**src/rtl/rvfpm_issue_pkg.sv**
```systemverilog
// rvfpm_issue_pkg: shared opcode constants, queue entry record and the
// FP-opcode classifier used by the rvfpm issue queue.
package rvfpm_issue_pkg;

    // RISC-V major opcodes that belong to the F extension
    localparam logic [6:0] OPC_LOAD_FP  = 7'b0000111;
    localparam logic [6:0] OPC_STORE_FP = 7'b0100111;
    localparam logic [6:0] OPC_FMADD    = 7'b1000011;
    localparam logic [6:0] OPC_FMSUB    = 7'b1000111;
    localparam logic [6:0] OPC_FNMSUB   = 7'b1001011;
    localparam logic [6:0] OPC_FNMADD   = 7'b1001111;
    localparam logic [6:0] OPC_OP_FP    = 7'b1010011;

    // Default field widths of one queued instruction
    localparam int IQ_ID_W = 4;
    localparam int IQ_XLEN = 32;
    localparam int IQ_FLEN = 32;

    typedef struct packed {
        logic [31:0]        instr;
        logic [IQ_ID_W-1:0] id;
        logic [IQ_XLEN-1:0] rs;
        logic [IQ_FLEN-1:0] mem;
    } iq_entry_t;

    function automatic logic is_fp_opcode(input logic [6:0] opc);
        logic fp;
        case (opc)
            OPC_LOAD_FP, OPC_STORE_FP, OPC_FMADD, OPC_FMSUB,
            OPC_FNMSUB, OPC_FNMADD, OPC_OP_FP: fp = 1'b1;
            default:                           fp = 1'b0;
        endcase
        return fp;
    endfunction

endpackage

```
**src/rtl/rvfpm_issue_queue_if.sv**
```systemverilog
// rvfpm_issue_queue_if: core-side issue handshake plus FPU-side dispatch
// signals of the issue queue. slave = queue view, master = core/FPU view.
interface rvfpm_issue_queue_if #(
    parameter int DEPTH      = 4,
    parameter int X_ID_WIDTH = 4,
    parameter int XLEN       = 32,
    parameter int FLEN       = 32
);
    localparam int CW = $clog2(DEPTH + 1);

    logic                  flush;
    logic                  issue_valid;
    logic                  issue_ready;
    logic [31:0]           issue_instr;
    logic [X_ID_WIDTH-1:0] issue_id;
    logic [XLEN-1:0]       issue_rs;
    logic [FLEN-1:0]       issue_mem;
    logic                  issue_accept;
    logic                  fpu_ready;
    logic                  enable;
    logic [31:0]           instruction;
    logic [X_ID_WIDTH-1:0] id;
    logic [XLEN-1:0]       data_fromXReg;
    logic [FLEN-1:0]       data_fromMem;
    logic [CW-1:0]         count;

    modport slave (
        input  flush, issue_valid, issue_instr, issue_id, issue_rs, issue_mem, fpu_ready,
        output issue_ready, issue_accept, enable, instruction, id, data_fromXReg,
               data_fromMem, count
    );

    modport master (
        output flush, issue_valid, issue_instr, issue_id, issue_rs, issue_mem, fpu_ready,
        input  issue_ready, issue_accept, enable, instruction, id, data_fromXReg,
               data_fromMem, count
    );
endinterface

```
**src/rtl/rvfpm_issue_fifo.sv**
```systemverilog
// rvfpm_issue_fifo: generic DEPTH x WIDTH FIFO with wrap-around pointers,
// occupancy counter and full/empty derived from the counter. clr empties
// the FIFO and wins over push/pop. Storage is not reset.
module rvfpm_issue_fifo #(
    parameter int DEPTH = 4,
    parameter int WIDTH = 8,
    localparam int AW   = $clog2(DEPTH),
    localparam int CW   = $clog2(DEPTH + 1)
) (
    input  logic             ck,
    input  logic             rst,
    input  logic             clr,
    input  logic             push,
    input  logic             pop,
    input  logic [WIDTH-1:0] wdata,
    output logic [WIDTH-1:0] rdata,
    output logic [CW-1:0]    count,
    output logic             full,
    output logic             empty
);
    logic [WIDTH-1:0] mem_q [DEPTH];
    logic [AW-1:0]    wr_ptr_q, wr_ptr_d;
    logic [AW-1:0]    rd_ptr_q, rd_ptr_d;
    logic [CW-1:0]    count_q, count_d;

    // Next pointers and occupancy; clear overrides everything
    always_comb begin
        wr_ptr_d = wr_ptr_q;
        rd_ptr_d = rd_ptr_q;
        count_d  = count_q;
        if (clr) begin
            wr_ptr_d = '0;
            rd_ptr_d = '0;
            count_d  = '0;
        end else begin
            if (push) wr_ptr_d = wr_ptr_q + 1'b1;
            if (pop)  rd_ptr_d = rd_ptr_q + 1'b1;
            case ({push, pop})
                2'b10:   count_d = count_q + 1'b1;
                2'b01:   count_d = count_q - 1'b1;
                default: count_d = count_q;
            endcase
        end
    end

    // Pointer/occupancy registers, asynchronously cleared
    always_ff @(posedge ck or posedge rst) begin
        if (rst) begin
            wr_ptr_q <= '0;
            rd_ptr_q <= '0;
            count_q  <= '0;
        end else begin
            wr_ptr_q <= wr_ptr_d;
            rd_ptr_q <= rd_ptr_d;
            count_q  <= count_d;
        end
    end

    // Entry storage write; a cleared cycle discards the push
    always_ff @(posedge ck) begin
        if (push && !clr) mem_q[wr_ptr_q] <= wdata;
    end

    assign rdata = mem_q[rd_ptr_q];
    assign count = count_q;
    assign full  = (count_q == CW'(DEPTH));
    assign empty = (count_q == '0);

endmodule

```
**src/rtl/rvfpm_issue_queue.sv**
```systemverilog
// rvfpm_issue_queue: in-order issue buffer in front of the rvfpm FPU.
// Classifies incoming instructions as FP / non-FP, queues FP ones and
// dispatches the head whenever the FPU is ready.
// Optional macro RVFPM_ISSUE_BYPASS_EN: an FP instruction arriving at an
// empty queue while the FPU is ready goes straight to the FPU outputs in
// the same cycle without being written.
module rvfpm_issue_queue
    import rvfpm_issue_pkg::*;
#(
    parameter int DEPTH      = 4,
    parameter int X_ID_WIDTH = 4,
    parameter int XLEN       = 32,
    parameter int FLEN       = 32
) (
    input  logic                ck,
    input  logic                rst,
    rvfpm_issue_queue_if.slave  bus
);
    localparam int EW = 32 + X_ID_WIDTH + XLEN + FLEN;
    localparam int CW = $clog2(DEPTH + 1);

    logic          fp, hs, push, pop, byp;
    logic          full, empty;
    logic [EW-1:0] wdata, rdata;
    logic [CW-1:0] cnt;

    assign fp               = is_fp_opcode(bus.issue_instr[6:0]);
    assign bus.issue_accept = bus.issue_valid & fp;
    // Full is the registered state, so a same-cycle pop never frees a slot
    assign bus.issue_ready  = !full & !rst;
    assign hs               = bus.issue_valid & bus.issue_ready & bus.issue_accept & !bus.flush;
    assign pop              = !empty & bus.fpu_ready & !bus.flush;

`ifdef RVFPM_ISSUE_BYPASS_EN
    assign byp        = hs & empty & bus.fpu_ready;
    assign push       = hs & !byp;
    assign bus.enable = pop | byp;
`else
    assign byp        = 1'b0;
    assign push       = hs;
    assign bus.enable = pop;
`endif

    assign wdata     = {bus.issue_instr, bus.issue_id, bus.issue_rs, bus.issue_mem};
    assign bus.count = cnt;

    rvfpm_issue_fifo #(
        .DEPTH (DEPTH),
        .WIDTH (EW)
    ) u_fifo (
        .ck    (ck),
        .rst   (rst),
        .clr   (bus.flush),
        .push  (push),
        .pop   (pop),
        .wdata (wdata),
        .rdata (rdata),
        .count (cnt),
        .full  (full),
        .empty (empty)
    );

    // FPU-side fields: head entry, bypassed issue fields, or zero when idle
    always_comb begin
        bus.instruction   = '0;
        bus.id            = '0;
        bus.data_fromXReg = '0;
        bus.data_fromMem  = '0;
        if (!empty) begin
            {bus.instruction, bus.id, bus.data_fromXReg, bus.data_fromMem} = rdata;
        end else if (byp) begin
            {bus.instruction, bus.id, bus.data_fromXReg, bus.data_fromMem} = wdata;
        end
    end

endmodule

```
**src/flat_wrapper.sv**
```systemverilog
// flat-port wrapper written by rule: the top's interface ports become plain ports
module rvfpm_issue_queue_flat import rvfpm_issue_pkg::*;
#(
    parameter int DEPTH      = 4,
    parameter int X_ID_WIDTH = 4,
    parameter int XLEN       = 32,
    parameter int FLEN       = 32
)
  (ck, rst, bus_flush, bus_issue_valid, bus_issue_instr, bus_issue_id, bus_issue_rs, bus_issue_mem, bus_fpu_ready, bus_issue_ready, bus_issue_accept, bus_enable, bus_instruction, bus_id, bus_data_fromXReg, bus_data_fromMem, bus_count);
  rvfpm_issue_queue_if #(.DEPTH(DEPTH), .X_ID_WIDTH(X_ID_WIDTH), .XLEN(XLEN), .FLEN(FLEN)) bus_i ();
  input  logic ck;
  input  logic rst;
  input wire logic [$bits(bus_i.flush)-1:0] bus_flush;
  input wire logic [$bits(bus_i.issue_valid)-1:0] bus_issue_valid;
  input wire logic [$bits(bus_i.issue_instr)-1:0] bus_issue_instr;
  input wire logic [$bits(bus_i.issue_id)-1:0] bus_issue_id;
  input wire logic [$bits(bus_i.issue_rs)-1:0] bus_issue_rs;
  input wire logic [$bits(bus_i.issue_mem)-1:0] bus_issue_mem;
  input wire logic [$bits(bus_i.fpu_ready)-1:0] bus_fpu_ready;
  output wire logic [$bits(bus_i.issue_ready)-1:0] bus_issue_ready;
  output wire logic [$bits(bus_i.issue_accept)-1:0] bus_issue_accept;
  output wire logic [$bits(bus_i.enable)-1:0] bus_enable;
  output wire logic [$bits(bus_i.instruction)-1:0] bus_instruction;
  output wire logic [$bits(bus_i.id)-1:0] bus_id;
  output wire logic [$bits(bus_i.data_fromXReg)-1:0] bus_data_fromXReg;
  output wire logic [$bits(bus_i.data_fromMem)-1:0] bus_data_fromMem;
  output wire logic [$bits(bus_i.count)-1:0] bus_count;
  assign bus_i.flush = bus_flush;
  assign bus_i.issue_valid = bus_issue_valid;
  assign bus_i.issue_instr = bus_issue_instr;
  assign bus_i.issue_id = bus_issue_id;
  assign bus_i.issue_rs = bus_issue_rs;
  assign bus_i.issue_mem = bus_issue_mem;
  assign bus_i.fpu_ready = bus_fpu_ready;
  assign bus_issue_ready = bus_i.issue_ready;
  assign bus_issue_accept = bus_i.issue_accept;
  assign bus_enable = bus_i.enable;
  assign bus_instruction = bus_i.instruction;
  assign bus_id = bus_i.id;
  assign bus_data_fromXReg = bus_i.data_fromXReg;
  assign bus_data_fromMem = bus_i.data_fromMem;
  assign bus_count = bus_i.count;
  rvfpm_issue_queue #(.DEPTH(DEPTH), .X_ID_WIDTH(X_ID_WIDTH), .XLEN(XLEN), .FLEN(FLEN)) u_core (.ck(ck), .rst(rst), .bus(bus_i));
endmodule
```
**config.mk**
```make
export PLATFORM = ihp-sg13g2
export DESIGN_NAME = rvfpm_issue_queue_flat
export DESIGN_NICKNAME = d
export VERILOG_FILES = /design/src/rtl/rvfpm_issue_pkg.sv /design/src/rtl/rvfpm_issue_queue_if.sv /design/src/rtl/rvfpm_issue_fifo.sv /design/src/rtl/rvfpm_issue_queue.sv /design/src/flat_wrapper.sv
export SDC_FILE = /design/constraint.sdc
export NUM_CORES = 1
export LEC_CHECK = 0
export BUFFER_PORTS_ARGS = -buffer_cell sg13g2_buf_2
export CAP_MARGIN = 20
export CORE_MARGIN = 30
export CORE_UTILIZATION = 53
export CTS_CLUSTER_DIAMETER = 80
export DETAILED_ROUTE_END_ITERATION = 10
export PLACE_DENSITY = 0.88
export SLEW_MARGIN = 20
export SYNTH_ARGS = -nofsm -noshare
export SYNTH_HDL_FRONTEND = slang
export SYNTH_SLANG_ARGS = --single-unit
export TNS_END_PERCENT = 1
```
**constraint.sdc**
```tcl
create_clock -name ck -period 1.4 [get_ports ck]
set_input_delay 0.07 -clock ck [delete_from_list [all_inputs] [get_ports ck]]
set_output_delay 0.07 -clock ck [all_outputs]
set_load 0.02 [all_outputs]
```
Yosys cells after proc, flatten, opt, wreduce, memory -nomap -nowiden
Memory sizes are Yosys's and may differ from the RTL's.
Cells that the tools add are included.
{ "op_classes": {"add_sub_neg": 4, "eq_ne": 10, "n_mux": 13, "bitwise_logic": 7, "n_reduce_logical": 10} }
{ "ops": {"columns": ["op", "n"], "rows": [
  ["$mux W32", 3],
  ["$eq A7 B7 Y1 const B", 5],
  ["$mux W2", 4],
  ["$and A1 B1 Y1", 7],
  ["$eq A7 B3 Y1 const B", 1],
  ["$eq A7 B6 Y1 const B", 1],
  ["$reduce_or A7 Y1", 1],
  ["$pmux W3 S2", 1],
  ["$add A2 B1 Y2 const B", 2],
  ["$logic_not A1 Y1", 4],
  ["$mux W4", 1],
  ["$reduce_bool A2 Y1", 2],
  ["$add A3 B1 Y3 const B", 1],
  ["$eq A3 B3 Y1 const B", 1],
  ["$logic_not A3 Y1", 1],
  ["$mux W1", 3],
  ["$mux W3", 1],
  ["$reduce_bool A3 Y1", 1],
  ["$sub A3 B1 Y3 const B", 1],
  ["$eq A2 B1 Y1 const B", 1],
  ["$eq A2 B2 Y1 const B", 1],
  ["$logic_and A1 B1 Y1", 1]
]} }
{ "totals": {"reg_bits": 7, "ramBits": 400, "in_bits": 105, "output_inout_bits": 106, "elab_cells": 48, "memories": 1} }
{ "memory_table": {"columns": ["memory", "depth", "width", "rd", "rd_clocked_by_memory_dff", "write_ports", "line_no", "rtl"], "rows": [
  ["u_core.u_fifo.mem_q", 4, 100, 1, 0, 1, "rvfpm_issue_fifo.sv:21", "logic [WIDTH-1:0] mem_q [DEPTH];"]
]} }

Longest topological paths before layout
Gate-level depths: netlist (run 1).
{ "depth": {"ltp_word": 9, "depth_mapped": 10, "mapped_depth_nobuf": 5} }

Cells and area by module
From an unflattened synthesis (run 1), not the netlist that was laid out.
{ "unflattened": {"cells_unflattened": 1139, "area_unflattened_um2": 35012.4} }
{ "modules_own_cells": {"columns": ["module", "n_inst", "cells_each", "area_each_um2", "seq_area_each_um2"], "rows": [
  ["rvfpm_issue_fifo", 1, 1014, 33727.8, 19938.4],
  ["rvfpm_issue_queue", 1, 125, 1284.6, 0.0]
]} }

Worst setup path after synthesis (run 1)
No wires, ideal clock.
{ "synth_path": {"path_type": "register -> register", "from": "reg u_core.u_fifo.count_q[0] (netlist: u_core.u_fifo.count[0])", "to": "mem u_core.u_fifo.mem_q[0][72] (netlist bit)", "setup_time_ns": 0.122, "arrival_ns": 1.287, "required_time_ns": 1.278, "path_slack_ns": -0.009, "stages_incl_launch_ff": 11, "path_buffers": 5, "synth_period_minus_slack_ns": 1.409, "path_cell_list": "dfrbpq_1 -> buf_2 -> nor2_1 -> a21o_1 -> buf_1 -> or3_1 -> buf_2 -> nor3_2 -> buf_8 -> buf_8 -> mux2_1"} }
{ "synth_between": {"elab_chain_cells": 9} }
{ "synth_rtl": {"columns": ["item", "line_no", "rtl"], "rows": [
  ["from (decl)", "rvfpm_issue_fifo.sv:24", "logic [CW-1:0] count_q, count_d;"],
  ["from (signal assigned)", "rvfpm_issue_fifo.sv:55", "count_q <= count_d;"],
  ["$eq A3 B3 Y1", "rvfpm_issue_fifo.sv:66", "assign full = (count_q == CW'(DEPTH));"],
  ["$logic_not A1 Y1", "rvfpm_issue_queue.sv:30", "assign bus.issue_ready = !full & !rst;"],
  ["$and A1 B1 Y1", "rvfpm_issue_queue.sv:30", null],
  ["$and A1 B1 Y1 (3 in a row)", "rvfpm_issue_queue.sv:31", "assign hs = bus.issue_valid & bus.issue_ready & bus.issue_accept & !bus.flush;"],
  ["$logic_and A1 B1 Y1", "rvfpm_issue_fifo.sv:61", "if (push && !clr) mem_q[wr_ptr_q] <= wdata;"],
  ["$mux W1", "rvfpm_issue_fifo.sv:61", null],
  ["$mux W1 (implied by the code)", "rvfpm_issue_fifo.sv:61", null],
  ["to (decl)", "rvfpm_issue_fifo.sv:21", null]
]} }
Every way passes these cells.

Worst setup path in the final report (run 1)
{ "layout_path": {"from": "in bus_issue_instr[4]", "to": "mem u_core.u_fifo.mem_q[2][23] (netlist bit)"} }
{ "layout_between": {"elab_chain_cells": 9, "elab_cells_between_ends": 15, "classes_between": "7 x eq/ne; 3 x mux; 3 x bitwise; 2 x reduce/logical"} }
{ "layout_rtl": {"columns": ["item", "line_no", "rtl"], "rows": [
  ["from (decl)", "flat_wrapper.sv:15", "input wire logic [$bits(bus_i.issue_instr)-1:0] bus_issue_instr;"],
  ["$eq A7 B3 Y1, or another cell as far along", "rvfpm_issue_pkg.sv:28", "case (opc)"],
  ["$reduce_or A7 Y1 (*)", "rvfpm_issue_pkg.sv:28", null],
  ["$mux W1 (*)", "rvfpm_issue_pkg.sv:28", null],
  ["$and A1 B1 Y1 (*)", "rvfpm_issue_queue.sv:28", "assign bus.issue_accept = bus.issue_valid & fp;"],
  ["$and A1 B1 Y1 (*) (2 in a row)", "rvfpm_issue_queue.sv:31", null],
  ["$logic_and A1 B1 Y1 (*)", "rvfpm_issue_fifo.sv:61", null],
  ["$mux W1 (*)", "rvfpm_issue_fifo.sv:61", null],
  ["$mux W1 (implied by the code) (*)", "rvfpm_issue_fifo.sv:61", null]
]} }
Mark *: on every way between the ends. The rest lies on a longest branch, timed or not.

==> flow_summary_export.csv, run 1 <==
group,metric,value,unit
outcome,status,"finished, violations left",
outcome,violations,"setup timing",
routing,wl_per_cell,34.3,um
place,place_area,39400,um2
synth,syn-mean-instance-area,29.4,um2
floorplan,pin_count,211,
synth,yosysTopAreaCell,"dfrbpq_1",
pwr,sequentialPowerShare,0.598,
layout,nFillCells,2310,
routing,drc,0,
place,gp_congestion,0.541,
routing,viasPerCell,5.81,
hold_path,hold_depth,3,
timing,finalClockSkew,10.3,ps
clock_network,clk_latency,330,ps
grt,grt_pass1_vias,13000,
critical_path,critPathMaxStageDelay,380,ps
routing,drt.antenna.violating_nets,0,
layout,final_common_cell,"dfrbpq_1",
routing,wl_metal4,1.22,mm
timing,setup_viol,1,
timing,timing.final.crit_period,1410,ps
critical_path,rrSetupSlack,60,ps
floorplan,die_width,313,um
clock_network,numCtsBuffers,60,
clock_network,clk_pin_slew_worst_paths,30,ps
pwr,p_per_area,626,nW/um2
grt,grt_pass1_wl,101,mm
timing,maxSlewViolCount,0,
synth,ys_warn_count,1,
grt,grt_max_degree,9,
grt,antenna_found_initial,0,
layout,layout-drive-gt1-share,0.214,
timing,fanout_violations,0,
timing,holdWs,47.2,ps
synth,synth_cell_types,30,
pwr,leakage,1590,nW
floorplan,core_area,62900,um2
hold_path,hp-start,"bus_flush",
routing,via_count,11600,
synth,synth-seq-cells,407,
critical_path,end_kind,"flop",
critical_path,crit_buf_inv,5,
synth,synthTopCellsByArea,"dfrbpq_1 (59%), mux2_1 (21%), mux4_1 (11%), buf_8 (3.1%), nor2b_1 (2.7%)",
clock_network,clock-root-buffer,"buf_8",
timing,maxSlewHeadroom,0.912,
critical_path,critPathMaxFanout,8,
place,port-buffer-count,210,
critical_path,critPathSlowestCell,"dlygate4sd3_1",
run,maxCapViolCount,0,
critical_path,cp_top_family,"buffers and inverters",
clock_network,cts.sink_count,407,
floorplan,die_area,97700,um2
floorplan,die_y,313,um
layout,most-common-layout-cells,"dfrbpq_1 (404), tiehi (400), mux2_1 (393)",
critical_path,r2r_cells,8,
synth,netlist_instances,1149,
floorplan,n_tap_cell,0,
critical_path,crit_chain,"dlygate4sd3_1, buf_4, nor2_1, a22oi_1, nor3_2, and3_2, buf_8, buf_8, buf_1, mux2_1",
clock_network,h-tree-depth,3,
routing,metal2Wirelength,39.4,mm
synth,netlist_area,33800,um2
routing,drt_iter0_markers,512,
synth,ys_seq_area_frac,0.590,
timing,post-route-period-util,1.00,
pwr,ir_drop,0.00804,V
routing,postRouteWirelength,68.5,mm
critical_path,worstPathArrival,1610,ps
grt,grt_overflow,0,
pwr,swShare,0.146,
pwr,p_sw,0.00404,W
timing,tightestPinTransition,222,ps
clock_network,cts_tree,"built",
timing,final-hold-violation-count,0,
critical_path,start_kind,"input pin",
grt,grt_usage,0.0885,
routing,firstDrtPassIters,4,
pwr,clock_power_share,0.345,
critical_path,cp_data_required_time,1600,ps
critical_path,timing.rr.start,"u_core.u_fifo.count[1]$_DFFE_PP0P_",
floorplan,row_count,66,
layout,final_area,44300,um2
timing,rsz0062_at_grt,"yes",
hold_path,holdPathEnd,"u_core.u_fifo.wr_ptr_q[1]$_DFFE_PP0P_",
floorplan,start_util,0.538,
pwr,p_comb_frac,0.057,
critical_path,reg2reg_to,"u_core.u_fifo.mem_q[2][23]$_DFFE_PP_",
timing,fin_ws,-5.48,ps
critical_path,crit_path_frequent_cell,"buf_8",
clock_network,cts_buffer_depth,3,
timing,max_freq,0.711,GHz
synth,synth_top_area_frac,0.590,
critical_path,critPathKind,"input pin to flop",
pwr,internal_power,0.0237,W
place,hpwlAfterDp,48.5,mm
layout,area_delta_synth_final,31.1,%
layout,layout.nets,2099,
routing,wl_metal3,27.9,mm
hold_path,hold_path_class,"input pin to flop",
layout,antenna_cells,0,
[power by group through the flow]
| stage | registers (W) | logic [W] | clock network [W] |
|---|---|---|---|
| floorplan | 0.0166 | 0.00102 | 0 |
| global placement | 0.0167 | 0.00129 | 0 |
| detailed placement | 0.0167 | 0.00132 | 0 |
| CTS | 0.0166 | 0.00151 | 0.00962 |
| global route | 0.0166 | 0.00169 | 0.0100 |
| finish | 0.0166 | 0.00159 | 0.00956 |
[per-stage QoR]
step | setup TNS [ps] | utilization | std cells | setup WS, ps | total power [W]
after global routing | -1370 | 0.705 | 1998 | -55.7 | 0.0283
after floorplan | 0 | - | 1548 | 28.1 | 0.0177
after CTS | -9.34 | 0.697 | 1991 | -9.34 | 0.0277
final | -5.48 | 0.705 | 1998 | -5.48 | 0.0278
after global placement | -87.8 | 0.626 | 1829 | -15.0 | 0.0180
after detailed placement | -596 | 0.626 | 1829 | -32.0 | 0.0180
[worst min-delay path, cell delays in order]
cell,delay [ps]
buf_2,70
buf_1,150
a21oi_1,50
[cell usage after synthesis]
cell type,n
dfrbpq_1,407
mux2_1,393
nor2b_1,101
mux4_1,100
buf_8,45
buf_1,32
buf_2,10
nor2_1,7
nand2b_1,6
inv_1,5
nand3_1,4
nand3b_1,4
o21ai_1,4
or2_1,4
and3_1,3
nand2_1,3
a21o_1,2
buf_4,2
nand4_1,2
nor3_1,2
nor3_2,2
nor4_1,2
xor2_1,2
a21oi_1,1
a21oi_2,1
a221oi_1,1
a22oi_1,1
or3_1,1
tiehi,1
xnor2_1,1
[kinds of logic (layout without fill, tap and decap cells)]
kind of cell | count (synthesis) | in the layout | share of synthesized area
muxes | 493 | 493 | 0.324
DFF | 407 | 407 | 0.590
and+or+nand+nor | 141 | 141 | 0.0388
buffers and inverters | 94 | 544 | 0.0426
AOI/OAI and AO/OA | 10 | 10 | 0.00327
xor gates and xnor gates | 3 | 3 | 0.00129
other | 1 | 400 | 0.000215
[area by class of cell]
class	instances	area (um2)	area share
Inverter	5	27.2	0.000614
Clock buffer	65	2750	0.0621
Timing Repair Buffer	473	6210	0.140
Tie cell	400	2900	0.0655
Clock inverter	1	5.44	0.000123
Sequential cell	407	19900	0.450
Multi-Input combinational cell	647	12500	0.281
[routing by layer]
| metal | vias to the layer above | part of all wire | track usage |
|---|---|---|---|
| Metal3 | 134 | 0.41 | 0.133 |
| Metal4 | 0 | 0.018 | 0.00344 |
| Metal1 | 5954 | - | - |
| Metal5 | - | 0 | 0 |
| Metal2 | 5517 | 0.57 | 0.227 |
[repair_timing]
action	in CTS	in global routing
setup buffers	1	7
hold buffers	95	0
pin swaps	1	5
hold endpoints to repair	377	0
endpoints found under the setup margin	95	213
gates resized for setup	30	59
[registers in the layout (all words and copies together), names as in the netlist]
register and count:
u_core.u_fifo.mem_q 400, u_core.u_fifo.count 3, u_core.u_fifo.rd_ptr_q 2, u_core.u_fifo.wr_ptr_q 2
[worst max path at each step]
stage,startpoint,end,slack (ps),depth (start not counted)
floorplan,u_core.u_fifo.count[0]$_DFFE_PP0P_,u_core.u_fifo.mem_q[0][72]$_DFFE_PP_,30,10
global placement,bus_issue_instr[6],u_core.u_fifo.mem_q[0][9]$_DFFE_PP_,-20,8
detailed placement,bus_issue_instr[6],u_core.u_fifo.mem_q[2][12]$_DFFE_PP_,-30,8
CTS,u_core.u_fifo.rd_ptr_q[0]$_DFFE_PP0P_,bus_data_fromMem[15],-9,5
global route,u_core.u_fifo.rd_ptr_q[1]$_DFFE_PP0P_,bus_data_fromMem[18],-60,6
finish,bus_issue_instr[4],u_core.u_fifo.mem_q[2][23]$_DFFE_PP_,-5,10
Note: power is estimated with default switching activity, not from simulation.
==> run 2, diff against run 1 <==
--- a/config.mk
+++ b/config.mk
@@ -8,10 +8,11 @@
 export BUFFER_PORTS_ARGS = -buffer_cell sg13g2_buf_2
 export CAP_MARGIN = 20
 export CORE_MARGIN = 30
-export CORE_UTILIZATION = 53
+export CORE_UTILIZATION = 31
 export CTS_CLUSTER_DIAMETER = 80
 export DETAILED_ROUTE_END_ITERATION = 10
-export PLACE_DENSITY = 0.88
+export PLACE_DENSITY = 0.59
+export SKIP_LAST_GASP = 1
 export SLEW_MARGIN = 20
 export SYNTH_ARGS = -nofsm -noshare
 export SYNTH_HDL_FRONTEND = slang
==> flow_summary_export.csv, run 2 (synthesis results as in run 1) <==
group,metric,value,unit
floorplan,die_y,390,um
grt,grt_usage,0.0565,
critical_path,start_kind,"flop",
pwr,ir_drop,0.0114,V
timing,maxSlewViolCount,0,
floorplan,pin_count,211,
layout,most-common-layout-cells,"dfrbpq_1 (404), tiehi (400), mux2_1 (393)",
pwr,p_total,0.0286,W
timing,rsz0062_at_grt,"yes",
place,place_area,39900,um2
place,hpwlAfterDp,50.8,mm
routing,drt.antenna.violating_nets,0,
hold_path,hold_path_class,"input pin to flop",
timing,tightestPinTransition,253,ps
layout,antenna_cells,0,
critical_path,critPathMaxFanout,6,
critical_path,worstPathArrival,1540,ps
grt,grt_overflow,0,
floorplan,die_area,152000,um2
critical_path,end_kind,"flop",
clock_network,clock-root-buffer,"buf_16",
critical_path,critPathSlowestCell,"and3_1",
pwr,p_per_area,637,nW/um2
routing,viasPerCell,5.44,
floorplan,n_tap_cell,0,
clock_network,cts_buffer_depth,3,
floorplan,start_util,0.312,
layout,fin_util,0.415,
routing,wl_per_cell,32.7,um
outcome,status,"finished clean",
timing,timing.final.crit_period,1380,ps
layout,final_common_cell,"dfrbpq_1",
grt,grt_pass1_vias,12900,
critical_path,critPathKind,"flop to flop",
layout,layout-drive-gt1-share,0.212,
layout,largest_register_ffs,400,
layout,top_register,"u_core.u_fifo.mem_q",
routing,drc,0,
timing,final-hold-violation-count,0,
floorplan,die_width,390,um
timing,max_freq,0.727,GHz
floorplan,row_count,87,
layout,final_area,45000,um2
timing,setup_viol,0,
clock_network,cts_tree,"built",
routing,postRouteWirelength,66.1,mm
layout,area_delta_synth_final,33.2,%
critical_path,cp_top_family,"simple AND/OR/NAND/NOR gates",
timing,finalClockSkew,7.50,ps
clock_network,clk_latency,290,ps
place,port-buffer-count,210,
grt,grt_pass1_wl,99.5,mm
clock_network,cts.sink_count,407,
timing,post-route-period-util,0.983,
critical_path,cp_data_required_time,1570,ps
clock_network,h-tree-depth,3,
layout,layout.nets,2114,
timing,fanout_violations,0,
timing,maxSlewHeadroom,0.899,
run,maxCapViolCount,0,
pwr,leakage,4320,nW
clock_network,numCtsBuffers,63,
grt,antenna_found_initial,0,
floorplan,core_area,108000,um2
place,gp_congestion,0.528,
critical_path,crit_chain,"nor2_1, a21o_1, nor3_2, and3_1, buf_8, buf_1, mux2_1",
layout,multi_input_area,12400,um2
critical_path,critPathMaxStageDelay,220,ps
layout,nFillCells,6236,
grt,grt_max_degree,9,
clock_network,clk_pin_slew_worst_paths,20,ps
layout,seq_area,19900,um2
routing,via_count,11000,
routing,drt_iter0_markers,395,
routing,firstDrtPassIters,4,
critical_path,crit_buf_inv,2,
-- run 2: cell count changes in the layout (fill, tap and decap cells not counted), moves of 5 or more --
cell	change
nor2b_1	+8
nor2b_2	-8
buf_2	+5
buf_1	+7
buf_16	+21
buf_8	-9
buf_4	-8
-- run 2: area by class of cell --
cell class                 count  area share
multi-input combinational    647       0.276
tie                          400      0.0645
clock buffer                  67      0.0675
sequential                   407       0.443
timing repair buffer         485       0.147
inverter                       5    0.000605
clock inverter                 8     0.00117
-- run 2: metrics by stage --
step / cells / worst slack, ps / setup TNS, ps / hold WS, ps
after floorplan: 1548 / 28.1 / 0 / 188
after global placement: 1844 / -60.1 / -6250 / 276
after detailed placement: 1844 / -91.4 / -12590 / 284
after CTS: 2014 / -53.9 / -2490 / 1.74
after global routing: 2019 / -71.3 / -6740 / 33.1
final: 2019 / 23.8 / 0 / 72.3
-- run 2: power breakdown --
part | internal, W | total [W] | switching [W]
registers | 0.0164 | 0.0166 | 0.000156
clock network | 0.00697 | 0.0105 | 0.00355
logic | 0.00104 | 0.00154 | 0.000506
-- run 2: per-layer routing --
layer | wire length, um | share of wire | up-vias | GRT usage
Metal5 | 0 | 0 | - | 0
Metal4 | 362 | 0.0055 | 0 | 0.0000548
Metal3 | 31000 | 0.47 | 42 | 0.0990
Metal2 | 34700 | 0.53 | 4961 | 0.130
Metal1 | - | - | 5982 | -
-- run 2: what timing repair did --
item                                    4_1_cts  5_1_grt
endpoints found under the hold margin       372        0
hold buffers                                 93        0
endpoints found under the setup margin      100      249
resized for setup                            34       30
pin swaps                                     1        1
setup buffers                                 2        5
-- run 2: final timing paths --
| kind | depth (start not counted) | slack, ps | from | end |
|---|---|---|---|---|
| min in group asynchronous | 2 | 190 | rst | u_core.u_fifo.count[0]$_DFFE_PP0P_ |
| max in group asynchronous | 2 | 1180 | rst | u_core.u_fifo.rd_ptr_q[1]$_DFFE_PP0P_ |
| worst min-delay path | 4 | 70 | bus_fpu_ready | u_core.u_fifo.rd_ptr_q[1]$_DFFE_PP0P_ |
| worst max register to register | 7 | 20 | u_core.u_fifo.count[1]$_DFFE_PP0P_ | u_core.u_fifo.mem_q[2][65]$_DFFE_PP_ |
| worst max-delay path | 7 | 20 | u_core.u_fifo.count[1]$_DFFE_PP0P_ | u_core.u_fifo.mem_q[2][65]$_DFFE_PP_ |
| worst min register to register | 1 | 290 | u_core.u_fifo.mem_q[1][68]$_DFFE_PP_ | u_core.u_fifo.mem_q[1][68]$_DFFE_PP_ |
-- run 2: worst register-to-register path, stage delays in order (launching register included) --
cell and delay, ps:
dfrbpq_1 180, nor2_1 40, a21o_1 170, nor3_2 120
and3_1 220, buf_8 120, buf_1 200, mux2_1 210
==> run 3, diff against run 2 <==
--- a/config.mk
+++ b/config.mk
@@ -6,8 +6,7 @@
 export NUM_CORES = 1
 export LEC_CHECK = 0
 export BUFFER_PORTS_ARGS = -buffer_cell sg13g2_buf_2
-export CAP_MARGIN = 20
-export CORE_MARGIN = 30
+export CORE_MARGIN = 22
 export CORE_UTILIZATION = 31
 export CTS_CLUSTER_DIAMETER = 80
 export DETAILED_ROUTE_END_ITERATION = 10
==> flow_summary_export.csv, run 3 (synthesis results as in run 1) <==
group,metric,value,unit
critical_path,worstPathArrival,1270,ps
floorplan,die_width,374,um
layout,final_common_cell,"dfrbpq_1",
critical_path,critPathKind,"flop to output port",
routing,drc,0,
routing,drt_iter0_markers,324,
floorplan,n_tap_cell,0,
place,gp_congestion,0.509,
critical_path,start_kind,"flop",
layout,area_delta_synth_final,33.1,%
run,maxCapViolCount,0,
timing,fanout_violations,0,
pwr,leakage,4340,nW
routing,postRouteWirelength,65.2,mm
critical_path,critPathMaxStageDelay,260,ps
clock_network,clk_pin_slew_worst_paths,30,ps
clock_network,numCtsBuffers,63,
layout,most-common-layout-cells,"dfrbpq_1 (404), tiehi (400), mux2_1 (393)",
critical_path,cp_data_required_time,1330,ps
routing,wl_per_cell,32.4,um
timing,max_freq,0.748,GHz
routing,via_count,11000,
timing,maxSlewHeadroom,0.875,
critical_path,crit_path_frequent_cell,"buf_2",
floorplan,start_util,0.312,
timing,finalClockSkew,5.59,ps
grt,grt_overflow,0,
routing,drt.antenna.violating_nets,0,
grt,grt_usage,0.0608,
grt,grt_pass1_wl,97.6,mm
clock_network,clk_latency,290,ps
clock_network,cts_buffer_depth,3,
hold_path,hold_path_class,"input pin to flop",
floorplan,core_area,108000,um2
routing,firstDrtPassIters,4,
clock_network,cts_tree,"built",
critical_path,critPathMaxFanout,7,
clock_network,cts.sink_count,407,
timing,tightestPinTransition,313,ps
layout,antenna_cells,0,
pwr,p_total,0.0288,W
clock_network,clock-root-buffer,"buf_16",
critical_path,critPathSlowestCell,"dfrbpq_2",
outcome,status,"finished clean",
routing,viasPerCell,5.49,
layout,top_register,"u_core.u_fifo.mem_q",
timing,rsz0062_at_grt,"yes",
floorplan,die_area,140000,um2
grt,antenna_found_initial,0,
layout,fin_util,0.415,
pwr,p_per_area,641,nW/um2
timing,timing.final.crit_period,1340,ps
place,port-buffer-count,210,
floorplan,die_y,374,um
clock_network,h-tree-depth,3,
pwr,ir_drop,0.0106,V
grt,grt_pass1_vias,12800,
timing,post-route-period-util,0.955,
timing,setup_viol,0,
timing,final-hold-violation-count,0,
timing,maxSlewViolCount,0,
grt,grt_max_degree,9,
layout,nFillCells,6202,
critical_path,crit_chain,"buf_4, buf_2, mux4_1, nor2b_1, buf_2",
critical_path,end_kind,"output port",
layout,layout-drive-gt1-share,0.214,
place,hpwlAfterDp,49.4,mm
layout,layout.nets,2108,
floorplan,pin_count,211,
layout,largest_register_ffs,400,
floorplan,row_count,87,
run 3: changes by cell type in the layout (fill, tap and decap cells not counted), sizes merged:
cell / before / now
buf: 459 / 456
inv: 13 / 8
run 3: metal layers:
metal / track usage / wire [um] / share of wire
Metal2: 0.144 / 34500 / 0.53
Metal3: 0.103 / 30500 / 0.47
Metal4: 0 / 213 / 0.0033
Metal5: 0 / 0 / 0
run 3: final timing paths:
path	start	endpoint	slack, ps	cells past startpoint
setup / recovery	u_core.u_fifo.rd_ptr_q[1]$_DFFE_PP0P_	bus_instruction[6]	60	5
hold reg to reg	u_core.u_fifo.mem_q[1][69]$_DFFE_PP_	u_core.u_fifo.mem_q[1][69]$_DFFE_PP_	280	1
min in group asynchronous	rst	u_core.u_fifo.count[0]$_DFFE_PP0P_	170	2
max in group asynchronous	rst	u_core.u_fifo.rd_ptr_q[1]$_DFFE_PP0P_	1210	2
setup reg to reg	u_core.u_fifo.count[1]$_DFFE_PP0P_	u_core.u_fifo.mem_q[1][87]$_DFFE_PP_	90	8
hold / removal	bus_fpu_ready	u_core.u_fifo.rd_ptr_q[1]$_DFFE_PP0P_	70	4
run 3: layout make-up:
class                      instances  area, um2  share of cell area
clock buffer                      70       3110              0.0691
clock inverter                     3       21.8            0.000484
inverter                           5       27.2            0.000605
multi-input combinational        647      12400               0.276
sequential                       407      19900               0.443
tie                              400       2900              0.0645
timing repair buffer             479       6540               0.145
run 3: power breakdown:
group	total, W	switching (W)	internal, W
Sequential	0.0166	0.000160	0.0164
Combinational	0.00155	0.000506	0.00104
Clock	0.0107	0.00358	0.00711
Total	0.0288	0.00425	0.0246
run 3: critical path, delay by kind of cell, from the launching register on:
kind / cells / cell delay (ps)
buffers and inverters: 3 / 430
flip-flops: 1 / 260
multiplexers: 1 / 200
AND/OR/NAND/NOR: 1 / 90
run 3: through the flow:
| step | TNS (ps) | instance area [um2] | instances | setup slack, ps | hold slack [ps] |
|---|---|---|---|---|---|
| CTS | -1910 | 44600 | 2009 | -58.9 | 23.5 |
| finish | 0 | 45000 | 2011 | 62.5 | 71.6 |
| detailed placement | -27360 | 39800 | 1842 | -128 | 278 |
| global route | -4370 | 45000 | 2011 | -76.1 | 35.8 |
| global placement | -14420 | 39800 | 1842 | -83.8 | 276 |
| floorplan | 0 | 36700 | 1548 | 28.1 | 188 |
run 3: timing repair:
action | 4_1_cts | 5_1_grt
setup endpoints to repair | 100 | 128
hold buffers | 93 | 0
pin swaps | 0 | 1
resized for setup | 25 | 46
endpoints found under the hold margin | 372 | 0
setup buffers | 1 | 2
